## src/rtl/mono_rx_arb_pkg.sv

```systemverilog
// Shared types and defaults for the mono_data_rx FIFO arbiter.
package mono_rx_arb_pkg;

    localparam int WORD_W        = 32;
    localparam int DEF_N_SRC     = 4;
    localparam int DEF_MAX_BURST = 16;

    typedef enum logic {
        S_IDLE  = 1'b0,
        S_GRANT = 1'b1
    } arb_state_t;

endpackage

```

## src/rtl/mono_rx_rr_pick.sv

```systemverilog
// Round-robin search: first requesting index after ptr, wrapping at N_SRC.
module mono_rx_rr_pick #(
    parameter int N_SRC = 4,
    parameter int PTR_W = 2
) (
    input  logic [N_SRC-1:0] req,
    input  logic [PTR_W-1:0] ptr,
    output logic [N_SRC-1:0] pick,
    output logic             valid
);

    logic [PTR_W-1:0] idx;

    always_comb begin
        pick  = '0;
        valid = 1'b0;
        idx   = ptr;
        for (int k = 0; k < N_SRC; k++) begin
            idx = (idx == PTR_W'(N_SRC - 1)) ? '0 : idx + 1'b1;
            if (!valid && req[idx]) begin
                pick[idx] = 1'b1;
                valid     = 1'b1;
            end
        end
    end

endmodule

```

## src/rtl/mono_rx_fifo_arbiter.sv

```systemverilog
// Round-robin burst arbiter merging mono_data_rx FWFT FIFOs into one
// registered output word for the common readout FIFO.
module mono_rx_fifo_arbiter
    import mono_rx_arb_pkg::*;
#(
    parameter int N_SRC     = DEF_N_SRC,
    parameter int MAX_BURST = DEF_MAX_BURST
) (
    input  logic                      BUS_CLK,
    input  logic                      BUS_RST,
    input  logic [N_SRC-1:0]          SRC_EN,
    input  logic [N_SRC-1:0]          SRC_FIFO_EMPTY,
    input  logic [WORD_W*N_SRC-1:0]   SRC_FIFO_DATA,
    output logic [N_SRC-1:0]          SRC_FIFO_READ,
    input  logic                      FIFO_READ,
    output logic                      FIFO_EMPTY,
    output logic [WORD_W-1:0]         FIFO_DATA,
    output logic [N_SRC-1:0]          GRANT
);

    localparam int PTR_W  = $clog2(N_SRC);
    localparam int BCNT_W = $clog2(MAX_BURST + 1);
    localparam logic [BCNT_W-1:0] BCNT_MAX = BCNT_W'(MAX_BURST);

    arb_state_t        state;
    arb_state_t        state_nxt;
    logic [PTR_W-1:0]  ptr;
    logic [PTR_W-1:0]  pick_idx;
    logic [BCNT_W-1:0] bcnt;
    logic [N_SRC-1:0]  req;
    logic [N_SRC-1:0]  pick;
    logic              pick_valid;
    logic              src_ok;
    logic              pop;
    logic              burst_last;
    logic [WORD_W-1:0] src_word;

    assign req = SRC_EN & ~SRC_FIFO_EMPTY;

    mono_rx_rr_pick #(
        .N_SRC (N_SRC),
        .PTR_W (PTR_W)
    ) u_pick (
        .req   (req),
        .ptr   (ptr),
        .pick  (pick),
        .valid (pick_valid)
    );

    always_comb begin
        pick_idx = '0;
        src_word = '0;
        for (int i = 0; i < N_SRC; i++) begin
            if (pick[i]) pick_idx = PTR_W'(i);
            if (ptr == PTR_W'(i)) src_word = SRC_FIFO_DATA[i*WORD_W +: WORD_W];
        end
    end

    // ptr doubles as the granted index while in S_GRANT
    assign src_ok     = SRC_EN[ptr] && !SRC_FIFO_EMPTY[ptr];
    assign pop        = (state == S_GRANT) && src_ok && (bcnt < BCNT_MAX)
                        && (FIFO_EMPTY || FIFO_READ);
    assign burst_last = pop && ((bcnt + 1'b1) == BCNT_MAX);

    assign SRC_FIFO_READ = pop ? (N_SRC'(1) << ptr) : '0;
    assign GRANT         = (state == S_GRANT) ? (N_SRC'(1) << ptr) : '0;

    always_comb begin
        state_nxt = state;
        case (state)
            S_IDLE:  if (pick_valid) state_nxt = S_GRANT;
            S_GRANT: if (!src_ok || burst_last || bcnt >= BCNT_MAX) state_nxt = S_IDLE;
            default: state_nxt = S_IDLE;
        endcase
    end

    always_ff @(posedge BUS_CLK or posedge BUS_RST) begin
        if (BUS_RST) begin
            state <= S_IDLE;
            ptr   <= PTR_W'(N_SRC - 1);
            bcnt  <= '0;
        end else begin
            state <= state_nxt;
            if (state == S_IDLE && pick_valid) begin
                ptr  <= pick_idx;
                bcnt <= '0;
            end else if (pop) begin
                bcnt <= bcnt + 1'b1;
            end
        end
    end

    // A pop overwrites the output word directly, so a same-cycle read never bubbles
    always_ff @(posedge BUS_CLK or posedge BUS_RST) begin
        if (BUS_RST) begin
            FIFO_EMPTY <= 1'b1;
            FIFO_DATA  <= '0;
        end else if (pop) begin
            FIFO_EMPTY <= 1'b0;
            FIFO_DATA  <= src_word;
        end else if (FIFO_READ) begin
            FIFO_EMPTY <= 1'b1;
        end
    end

endmodule
```

## config.mk

```make
export PLATFORM = asap7
export DESIGN_NAME = mono_rx_fifo_arbiter
export DESIGN_NICKNAME = d
export VERILOG_FILES = /design/src/rtl/mono_rx_arb_pkg.sv /design/src/rtl/mono_rx_rr_pick.sv /design/src/rtl/mono_rx_fifo_arbiter.sv
export SDC_FILE = /design/constraint.sdc
export NUM_CORES = 1
export LEC_CHECK = 0
export ABC_AREA = 1
export BUFFER_PORTS_ARGS = -buffer_cell BUFx4_ASAP7_75t_R
export CORE_MARGIN = 1
export CORE_UTILIZATION = 52
export CORNER = BC
export CTS_CLUSTER_SIZE = 28
export DETAILED_ROUTE_END_ITERATION = 7
export PLACE_DENSITY_LB_ADDON = 0.25
export SYNTH_ARGS = -nofsm -noshare
export SYNTH_HDL_FRONTEND = slang
export SYNTH_SLANG_ARGS = --single-unit
```

## constraint.sdc

```tcl
# times in ps, capacitances in fF
create_clock -name BUS_CLK -period 495 [get_ports BUS_CLK]
set_input_delay 24.75 -clock BUS_CLK [delete_from_list [all_inputs] [get_ports BUS_CLK]]
set_output_delay 24.75 -clock BUS_CLK [all_outputs]
set_load 1 [all_outputs]
```

After elaboration in Yosys (flattened, before gate mapping):

Cells that the tools add are included.

* logic and storage cells: 107
* bits of input ports: 139
* register bits: 41
* output and inout bits: 41

* equality and inequality tests: 7
* reduce and logical (&&, ||, !) cells: 24
* shift operators: 1
* multiplexer cells: 48
* bitwise logic cells: 6
* order comparisons: 11
* add/subtract/negate cells: 5

Operators with widths (count)
* $mux W32: 4
* $mux W4: 6
* $mux W1: 19
* $lt A2 B3 Y1 const B: 5
* $logic_and A1 B1 Y1: 13
* $bmux W1 S2: 6
* $mux W2: 6
* $or A4 B4 Y4: 3
* $eq A2 B2 Y1 const B: 5
* $mux W5: 2
* $add A2 B1 Y2 const B: 4
* $demux W1 S2: 4
* $ge A2 B1 Y1 const B: 4
* $add A5 B1 Y5 const B: 1
* $eq A5 B5 Y1 const B: 1
* $ge A5 B5 Y1 const B: 1
* $logic_not A1 Y1: 5
* $lt A5 B5 Y1 const B: 1
* $and A4 B4 Y4: 1
* $not A4 Y4: 1
* $reduce_bool A2 Y1: 2
* $shl A1 B2 Y4 const A: 1
* $logic_or A1 B1 Y1: 3
* $eq A2 B1 Y1 const B: 1
* 3 further kinds: 3

Logic depth before layout (Yosys ltp):

Gate-level depths: netlist of the first run.

* depth in word-level cells: 17
* gate-level depth with buffers: 13
* depth with buffers taken out: 11

Modules after synthesis:

Synthesis of the first run repeated with hierarchy kept, for this count alone.

* cells, all modules: 502
* area total of the unflattened synthesis: 60.799 um2

Modules (own cells, without submodules)
* mono_rx_fifo_arbiter: sequential area each 15.542 um2, area an instance 53.173 um2, cells each 436, times used 1
* mono_rx_rr_pick: sequential area each 0.000 um2, area an instance 7.625 um2, cells each 66, times used 1

Worst setup path before layout of the first run:

No wires, ideal clock.

* path type: register to output
* start: reg ptr[0]
* end: out SRC_FIFO_READ[0]
* buffers on the path: 2
* cell stages (with the launch flop): 12
* data required time: 470.2 ps
* slack: 261.2 ps
* arrival time: 209.0 ps
* path through: DFFASRHQNx1 BUFx6f INVx5 OAI21x1 NAND2x1 INVx1 OAI21x1 NOR2x2 INVx3 NOR2x2 BUFx2 AND2x2

* longest elaborated chain between the ends: 8
* elaborated cells on any way between the ends: 11
* those cells by class: shift (1); mux (5); reduce/logical (5)

Ends and longest elaborated chain
* from (decl): line mono_rx_fifo_arbiter.sv:27 `logic [PTR_W-1:0] ptr;`
* from (signal assigned): line mono_rx_fifo_arbiter.sv:80 `ptr <= PTR_W'(N_SRC - 1);`
* from (signal assigned): line mono_rx_fifo_arbiter.sv:85 `ptr <= pick_idx;`
* $bmux W1 S2: line mono_rx_fifo_arbiter.sv:60 `assign src_ok = SRC_EN[ptr] && !SRC_FIFO_EMPTY[ptr];`
* $mux W1 (not written as such): line mono_rx_fifo_arbiter.sv:60
* $logic_not A1 Y1: line mono_rx_fifo_arbiter.sv:60
* $logic_and A1 B1 Y1: line mono_rx_fifo_arbiter.sv:60
* $logic_and A1 B1 Y1 (2 in a row): line mono_rx_fifo_arbiter.sv:61 `assign pop = (state == S_GRANT) && src_ok && (bcnt < BCNT_MAX)`
* $logic_and A1 B1 Y1: line mono_rx_fifo_arbiter.sv:62 `&& (FIFO_EMPTY || FIFO_READ);`
* $mux W4 (*): line mono_rx_fifo_arbiter.sv:65 `assign SRC_FIFO_READ = pop ? (N_SRC'(1) << ptr) : '0;`
* to (decl): line mono_rx_fifo_arbiter.sv:14 `output logic [N_SRC-1:0] SRC_FIFO_READ,`

Mark *: on every way between the ends. The rest lies on a longest branch, timed or not. The select of a mux whose other input is x is not followed.

Final worst setup path of the first run:

* start: reg ptr[0]
* end: out SRC_FIFO_READ[2]

Same word-level chain as after synthesis.

==> results of run 1 <==
critical path: cells and delay by family, from the launching register on:
| kind | cells | cell delay [ps] |
|---|---|---|
| compound gates | 2 | 43 |
| buf+inv | 5 | 95 |
| flops | 1 | 43 |
| simple gates | 4 | 111 |
metrics by stage:
step | instance area [um2] | cells | worst slack, ps
floorplan | 49.3 | 413 | 261
global placement | 67.5 | 639 | 173
detailed placement | 67.5 | 639 | 166
CTS | 68.4 | 647 | 123
global route | 68.4 | 647 | 107
finish | 68.4 | 647 | 117
synth_stat cells:
cell / n
BUFx12f: 1
AO21x1: 60
XNOR2x2: 1
AO221x1: 8
NAND2x1: 8
BUFx2: 16
INVx1: 56
OA22x2: 24
TIEHIx1: 1
OA21x2: 1
AO22x1: 32
NOR2x1: 46
INVx3: 1
BUFx3: 5
INVx5: 1
XOR2x2: 1
BUFx6f: 3
NOR3x1: 4
DFFASRHQNx1: 41
NAND3x1: 3
AOI211x1: 2
INVx2: 1
OAI21x1: 17
AND2x2: 9
AOI21x1: 17
NOR2x2: 2
OR5x1: 1
NAND2x2: 1
AND3x1: 9
BUFx4f: 1
power by group:
part           internal [mW]  total (mW)  switching, mW
Sequential             0.209       0.257         0.0485
Combinational          0.439       0.878          0.440
Clock                 0.0383      0.0815         0.0432
Total                  0.686        1.22          0.531
cells by family (layout without fill, tap and decap cells):
logic type | after synthesis | count (layout) | share of synthesized area
AND/OR/NAND/NOR | 83 | 83 | 0.168
AO/OA/AOI/OAI | 161 | 161 | 0.390
buffers and inverters | 85 | 249 | 0.107
other | 1 | 41 | 0.000921
flip-flops | 41 | 41 | 0.327
XOR/XNOR | 2 | 2 | 0.00675
metal layers:
metal  wire length (um)  part of all wire
M5                  110             0.086
M3                  601              0.47
M6                    0                 0
M7                    0                 0
M2                  418              0.33
M4                  143              0.11
area by class of cell:
class | instances | share of cell area
Clock buffer | 7 | 0.0113
Inverter | 59 | 0.0392
Tie cell | 41 | 0.0262
Sequential cell | 41 | 0.227
Timing Repair Buffer | 182 | 0.272
Tap cell | 70 | 0.0299
Clock inverter | 1 | 0.00149
Multi-Input combinational cell | 246 | 0.392
registers in the layout (all words and copies together) (netlist names):
| register | count |
|---|---|
| FIFO_DATA | 32 |
| FIFO_EMPTY | 1 |
| bcnt | 5 |
| ptr | 2 |
| state | 1 |
path summary, 6_finish.rpt:
check                           from                to  slack (ps)  cells after the start
max                           ptr[0]  SRC_FIFO_READ[2]         117                     11
min                        FIFO_READ        FIFO_EMPTY          10                      3
max reg2reg                   ptr[0]     FIFO_DATA[14]         159                     12
min reg2reg                  bcnt[2]           bcnt[2]          44                      1
max in group asynchronous    BUS_RST            ptr[1]         352                      2
min in group asynchronous    BUS_RST      FIFO_DATA[7]          48                      2
==> run metrics, run 1 <==
Final Cycle Share=0.764; grt M4 use=0.0351; outcome=finished, final reports clean; Synth area leaders=DFFASRHQNx1, AO21x1, AO22x1; startpoint types=register; Tot GR Track Use=0.116; IO Count=180; Syn Inst Count=373; WS Path Type=reg2out; total power=1.22 mW; most frequent cells in the layout=BUFx4, AO21x1, INVx1; vias in the first global route=4334; Nets=715; multi-input logic area=26.8 um2; Final TNS setup=0 ps; share of layout cells above drive strength 1=0.402; worst path cell trace=BUFx3 -> INVx5 -> OAI21x1 -> NAND2x1 -> INVx1 -> OAI21x1 -> NOR2x2 -> INVx3 -> NOR2x2 -> AND2x2 -> BUFx4; clock root cell=BUFx2; minimum clock period=378 ps; max incr delay on CP=43 ps; first-pass GRT wire length=2.02 mm; actual slew at the worst max-slew pin=265 ps; cts hold-fix bufs=0; drt wl/cell=1.97 um; antenna fix cells=0; Synth area leader=DFFASRHQNx1; cts repair resizes=0; LEAKAGE=34.0 nW; Yosys cell types=30; via count=4405; PD cells=17800 mW/mm2; slew margin rel.=0.171; Max Fanout on Critical Path=39; GPL Wtd Cong=0.547; commonest non-fill, non-tap cell in the layout=BUFx4; Worst Path Required=470 ps; Final ANT Viol Nets=0; Core Region=89.8 um2; GR M3 Demand/Resource=0.233; Die X=11.6 um; unrepaired setup endpoints after global routing=false; CTS H-tree depth=2; largest net degree at the start of global routing=42; busiest grt layer=M2; GR Layer Usage M2=0.244; Hold WC Path Type=in2reg; Die ar.=134 um2; Sink Count=41; Register Area=15.5 um2; Yosys warnings=1; slowest library cell on the worst path=NOR2x2; final design utilization=0.761; area grow syn2layout=43.8%; DR DRC count=0; #FFs+latches synth=41; MaxCap Viol Count=0; Max Root-Sink Buffers=2; Die Ht=11.6 um; Syn Std Cell Area=47.5 um2; DP HPWL=1.01 mm; GR Overflow Total=0; Max VDD drop=0.00627 V; sequential area share after synthesis=0.327; CTS tree=done; DR pass1 iterations=4; WHS=9.79 ps; filler instances=494; port bufs=179; final hold viol count=0; post-CTS setup buffers=0; Critical Path AT=353 ps; Worst Setup End Kind=output pin; Via density=6.81; total CTS buffers=5; clk_skew=4.40 ps; syn avg cell area=0.127 um2; Yosys top cell area share=0.327; fmax=2640 MHz; Final setup viols=0; FP Rows=35; worst skew pair latency=41 ps; Final Routed Wirelength=1.27 mm; initial drt markers=111; final max-slew violation count=0; Initial Utilization=0.529; clock-pin slew on the worst setup and hold paths=31 ps
Power figures use the tool's default switching activity.
==> run 2, diff against run 1 <==
CORE_UTILIZATION = 49   (was 52)
clock period = 370 ps   (was 495 ps; I/O delays follow)
==> run 2 against run 1 <==
Net effect:
- sequential cell count is the same
- combinational power grew 34%
- hold slack lost 6.5 ps
- worst setup slack lost 92 ps
- first-iteration DRC count is the same
- count of clock-buffer cells in the layout shrank 1
- sequential share of layout area shrank 0.053 points
- largest cell class unchanged
- die area grew 5.0%
- cell area grew 0.23%
- clock power grew 7.2%
- sequential power grew 34%
- cell count grew 0.77%
==> run metrics, run 2 (synthesis results as in run 1) <==
Core Region=95.0 um2; Hold WC Path Type=in2reg; post-CTS setup buffers=0; Worst Path Required=352 ps; GR Layer Usage M2=0.235; Final TNS setup=0 ps; drt wl/cell=2.02 um; final hold viol count=0; Final Routed Wirelength=1.32 mm; grt M4 use=0.0340; GR M3 Demand/Resource=0.231; Max Root-Sink Buffers=2; Via density=6.80; Biggest register=FIFO_DATA; CP delay by family, top=simple AND/OR/NAND/NOR gates; DR DRC count=0; LEAKAGE=34.0 nW; via count=4436; Tot GR Track Use=0.113; area grow syn2layout=44.2%; Final ANT Viol Nets=0; CTS H-tree depth=2; initial drt markers=111; GPL Wtd Cong=0.557; clock root cell=BUFx2; vias in the first global route=4423; Initial Utilization=0.500; slew margin rel.=0.501; busiest grt layer=M2; slowest library cell on the worst path=DFFASRHQNx1; most frequent cells in the layout=BUFx4, AO21x1, INVx1; first-pass GRT wire length=2.03 mm; placed inst area=67.9 um2; PD cells=23600 mW/mm2; Max VDD drop=0.00800 V; Hold Crit Depth=3; number of cells on the worst reg-to-reg path=11; critical path depth in cells=10; fmax=2900 MHz; final design utilization=0.721; startpoint types=register; unrepaired setup endpoints after global routing=false; GR Overflow Total=0; MaxCap Viol Count=0; Final setup viols=0; largest net degree at the start of global routing=38; cts repair resizes=0; Largest register FFs=32; commonest non-fill, non-tap cell in the layout=BUFx4; port bufs=179; worst path cell trace=INVx5 -> OAI21x1 -> NAND2x1 -> INVx1 -> OAI21x1 -> NOR2x2 -> INVx3 -> NOR2x2 -> AND2x2 -> BUFx4; final max-slew violation count=0; FP Rows=36; outcome=finished, final reports clean; Sink Count=41; share of layout cells above drive strength 1=0.405; Nets=719; actual slew at the worst max-slew pin=160 ps; worst skew pair latency=40 ps; IO Count=180; clk_skew=3.81 ps; DR pass1 iterations=4; DP HPWL=1.06 mm; max incr delay on CP=76 ps; WHS=3.27 ps; Die Ht=11.8 um; Max Fanout on Critical Path=29; Die ar.=140 um2; fin area=68.5 um2; largest registers=FIFO_DATA (32), bcnt (5), ptr (2); CTS tree=done; total CTS buffers=5; minimum clock period=345 ps; Die X=11.8 um; antenna fix cells=0; cts hold-fix bufs=0; filler instances=546; Worst Setup End Kind=output pin; WS Path Type=reg2out; CP Buf/Inv Count=4; Critical Path AT=327 ps; Final Cycle Share=0.933; clock-pin slew on the worst setup and hold paths=29 ps; total power=1.61 mW
run 2: layout make-up:
type / count / area, um2 / share of cell area
Multi-Input combinational cell: 246 / 26.8 / 0.392
Timing Repair Buffer: 186 / 18.9 / 0.276
Sequential cell: 41 / 15.5 / 0.227
Inverter: 59 / 2.68 / 0.0392
Tap cell: 72 / 2.10 / 0.0306
Tie cell: 41 / 1.79 / 0.0262
Clock buffer: 6 / 0.539 / 0.00787
Clock inverter: 1 / 0.0875 / 0.00128
run 2: path summary, 6_finish.rpt:
path | from | to | slack (ps)
max in group asynchronous | BUS_RST | FIFO_DATA[10] | 276
min in group asynchronous | BUS_RST | FIFO_DATA[7] | 14
min | FIFO_READ | FIFO_EMPTY | 3
max | ptr[0] | SRC_FIFO_READ[2] | 25
max reg2reg | ptr[0] | FIFO_DATA[16] | 55
min reg2reg | bcnt[2] | bcnt[2] | 44
run 2: power breakdown:
group	internal [mW]	leakage, nW	total (mW)	switching, mW
registers	0.279	4.66	0.345	0.0660
logic	0.592	28.9	1.18	0.591
clock network	0.0323	0.435	0.0874	0.0550
run 2: worst reg2reg max path: stages, from the launching register on:
cell and delay, ps:
DFFASRHQNx1 76, INVx5 25, OAI21x1 20, NAND2x1 13, INVx1 8, OAI21x1 25
NOR2x2 19, INVx3 11, NOR2x2 36, BUFx3 45, NOR2x1 14, AO21x1 13
run 2: routing by layer:
layer / share of wire / vias up / wire, um
M7: 0 / - / 0
M6: 0 / 0 / 0
M5: 0.10 / 2 / 132
M4: 0.10 / 134 / 137
M3: 0.47 / 335 / 623
M2: 0.32 / 2307 / 423
M1: - / 1658 / -
run 2: through the flow:
step                      cells  setup slack, ps
after floorplan             413              142
after global placement      645             71.3
after detailed placement    645             63.8
after CTS                   652             27.7
after global routing        652             13.0
final                       652             24.8
==> run 3, diff against run 2 <==
CORE_ASPECT_RATIO = 1.2   (was not set)
GPL_TIMING_DRIVEN = 0   (was not set)
==> run 3 against run 2 <==
Net effect:
- worst setup slack improved by 31 ps
- first-iteration DRC count increased by 18%
- clock skew increased by 0.63 ps
- fmax increased by 9.8%
- combinational power increased by 7%
- cell area increased by 2.9%
- sequential cell count unchanged
- via count increased by 0.29%
- critical path depth increased by 2
- count of clock-buffer cells in the layout increased by 1
- largest cell class unchanged
- largest power group unchanged
==> run metrics, run 3 (synthesis results as in run 1) <==
Worst Path Required=352 ps; Nets=738; Die ar.=141 um2; Tot GR Track Use=0.118; Largest register FFs=32; Hold Path Origin=FIFO_READ; M2 WL=482 um; multi-input logic area=26.8 um2; Die X=11.0 um; commonest non-fill, non-tap cell in the layout=BUFx4; clk_skew=4.44 ps; Sw Share=0.435; Final setup viols=0; startpoint types=register; Core Region=93.8 um2; Final Routed Wirelength=1.36 mm; final design utilization=0.751; worst skew pair latency=40 ps; crit path capture=SRC_FIFO_READ[0]; number of cells on the worst reg-to-reg path=12; switching pwr=0.733 mW; area grow syn2layout=48.4%; cts repair resizes=0; largest registers=FIFO_DATA (32), bcnt (5), ptr (2); unrepaired setup endpoints after global routing=false; fin area=70.5 um2; Hold WC Path Type=in2reg; worst reg2reg endpoint=FIFO_DATA[23]; WS Path Type=reg2out; CTS H-tree depth=2; post-CTS setup buffers=0; total CTS buffers=5; Biggest register=FIFO_DATA; share of layout cells above drive strength 1=0.425; drt wl/cell=2.00 um; PD cells=23900 mW/mm2; Sink Count=41; CTS tree=done; MaxCap Viol Count=0; vias in the first global route=4411; R2R setup slack=120 ps; Hold Crit Depth=3; M3 WL=640 um; Final TNS setup=0 ps; filler instances=505; final max-slew violation count=0; clock root cell=BUFx2; LEAKAGE=35.4 nW; IO Count=180; placed inst area=69.8 um2; crit path from=ptr[0]; Critical Path AT=296 ps; antenna fix cells=0; Via density=6.56; Initial Utilization=0.506; Comb pwr share=0.746; Final Cycle Share=0.850; M4 Wirelength=143 um; slowest library cell on the worst path=DFFASRHQNx1; clock share of power=0.054; via count=4449; slew margin rel.=0.176; worst path cell trace=BUFx6f -> INVx5 -> OAI21x1 -> NAND2x1 -> INVx1 -> OAI21x1 -> NOR2x2 -> INVx3 -> NOR2x2 -> BUFx2 -> AND2x2 -> BUFx4; Max Fanout on Critical Path=10; cts hold-fix bufs=0; initial drt markers=131; reg2reg start=ptr[0]; GR Overflow Total=0; clock-pin slew on the worst setup and hold paths=27 ps; share of power burned in registers=0.200; outcome=finished, final reports clean; Die Ht=12.8 um; max incr delay on CP=46 ps; DR pass1 iterations=4; Final ANT Viol Nets=0; DR DRC count=0; fmax=3180 MHz; Register Area=15.5 um2; Max VDD drop=0.00661 V; DP HPWL=1.12 mm; Worst Setup End Kind=output pin; port bufs=179; FP Rows=39; actual slew at the worst max-slew pin=264 ps; total power=1.68 mW; Max Root-Sink Buffers=2; largest net degree at the start of global routing=42; most frequent cells in the layout=BUFx4, AO21x1, INVx1; final hold viol count=0; minimum clock period=314 ps; GPL Wtd Cong=0.560; WHS=5.02 ps; first-pass GRT wire length=2.14 mm; P_int=0.951 mW
==> run 3: cell count changes in the layout (fill, tap and decap cells not counted) <==
cell / delta
INVx3: +1
INVx4: -1
BUFx2: +17
BUFx3: -1
BUFx4f: +1
BUFx12f: +1
BUFx6f: +2
==> run 3: worst max-delay path: cells and delay by family (launching register included) <==
kind | cells | cell delay (ps)
flip-flops | 1 | 46
AND/OR/NAND/NOR | 4 | 69
buffers and inverters | 6 | 96
AO/OA/AOI/OAI | 2 | 37
==> run 3: layout make-up <==
type / count / area share
well taps: 78 / 0.0323
flip-flops and latches: 41 / 0.220
clock inverters: 1 / 0.00103
clock buffers: 7 / 0.00869
repair buffers: 179 / 0.259
multi-input cells: 246 / 0.381
inverters: 59 / 0.0381
tie cells: 41 / 0.0254
plain buffers: 26 / 0.0343
==> run 3: power by group through the flow <==
stage	logic [mW]	clock network, mW	registers [mW]
6_report	1.26	0.0906	0.336
2_1_floorplan	0.957	0	0.335
4_1_cts	1.26	0.0912	0.336
3_5_place_dp	1.25	0	0.341
3_3_place_gp	1.24	0	0.341
5_1_grt	1.31	0.0960	0.341
==> run 3: per-layer routing <==
layer / vias to the layer above / share of wire / track usage
M7: - / 0 / 0
M6: 0 / 0 / 0
M5: 0 / 0.068 / 0.0521
M4: 87 / 0.11 / 0.0364
M3: 337 / 0.47 / 0.235
M2: 2328 / 0.35 / 0.256
M1: 1697 / - / -
==> run 3: worst min-delay path by stage <==
stage	slack, ps	end
after floorplan	30	FIFO_EMPTY
after global placement	42	bcnt[2]
after detailed placement	42	bcnt[2]
after CTS	4	FIFO_EMPTY
after global routing	3	FIFO_EMPTY
final	5	FIFO_EMPTY
==> run 3: through the flow <==
stage / cells / worst slack (ps)
after floorplan: 413 / 142
after global placement: 670 / 105
after detailed placement: 670 / 104
after CTS: 678 / 56.6
after global routing: 678 / 43.6
final: 678 / 55.6
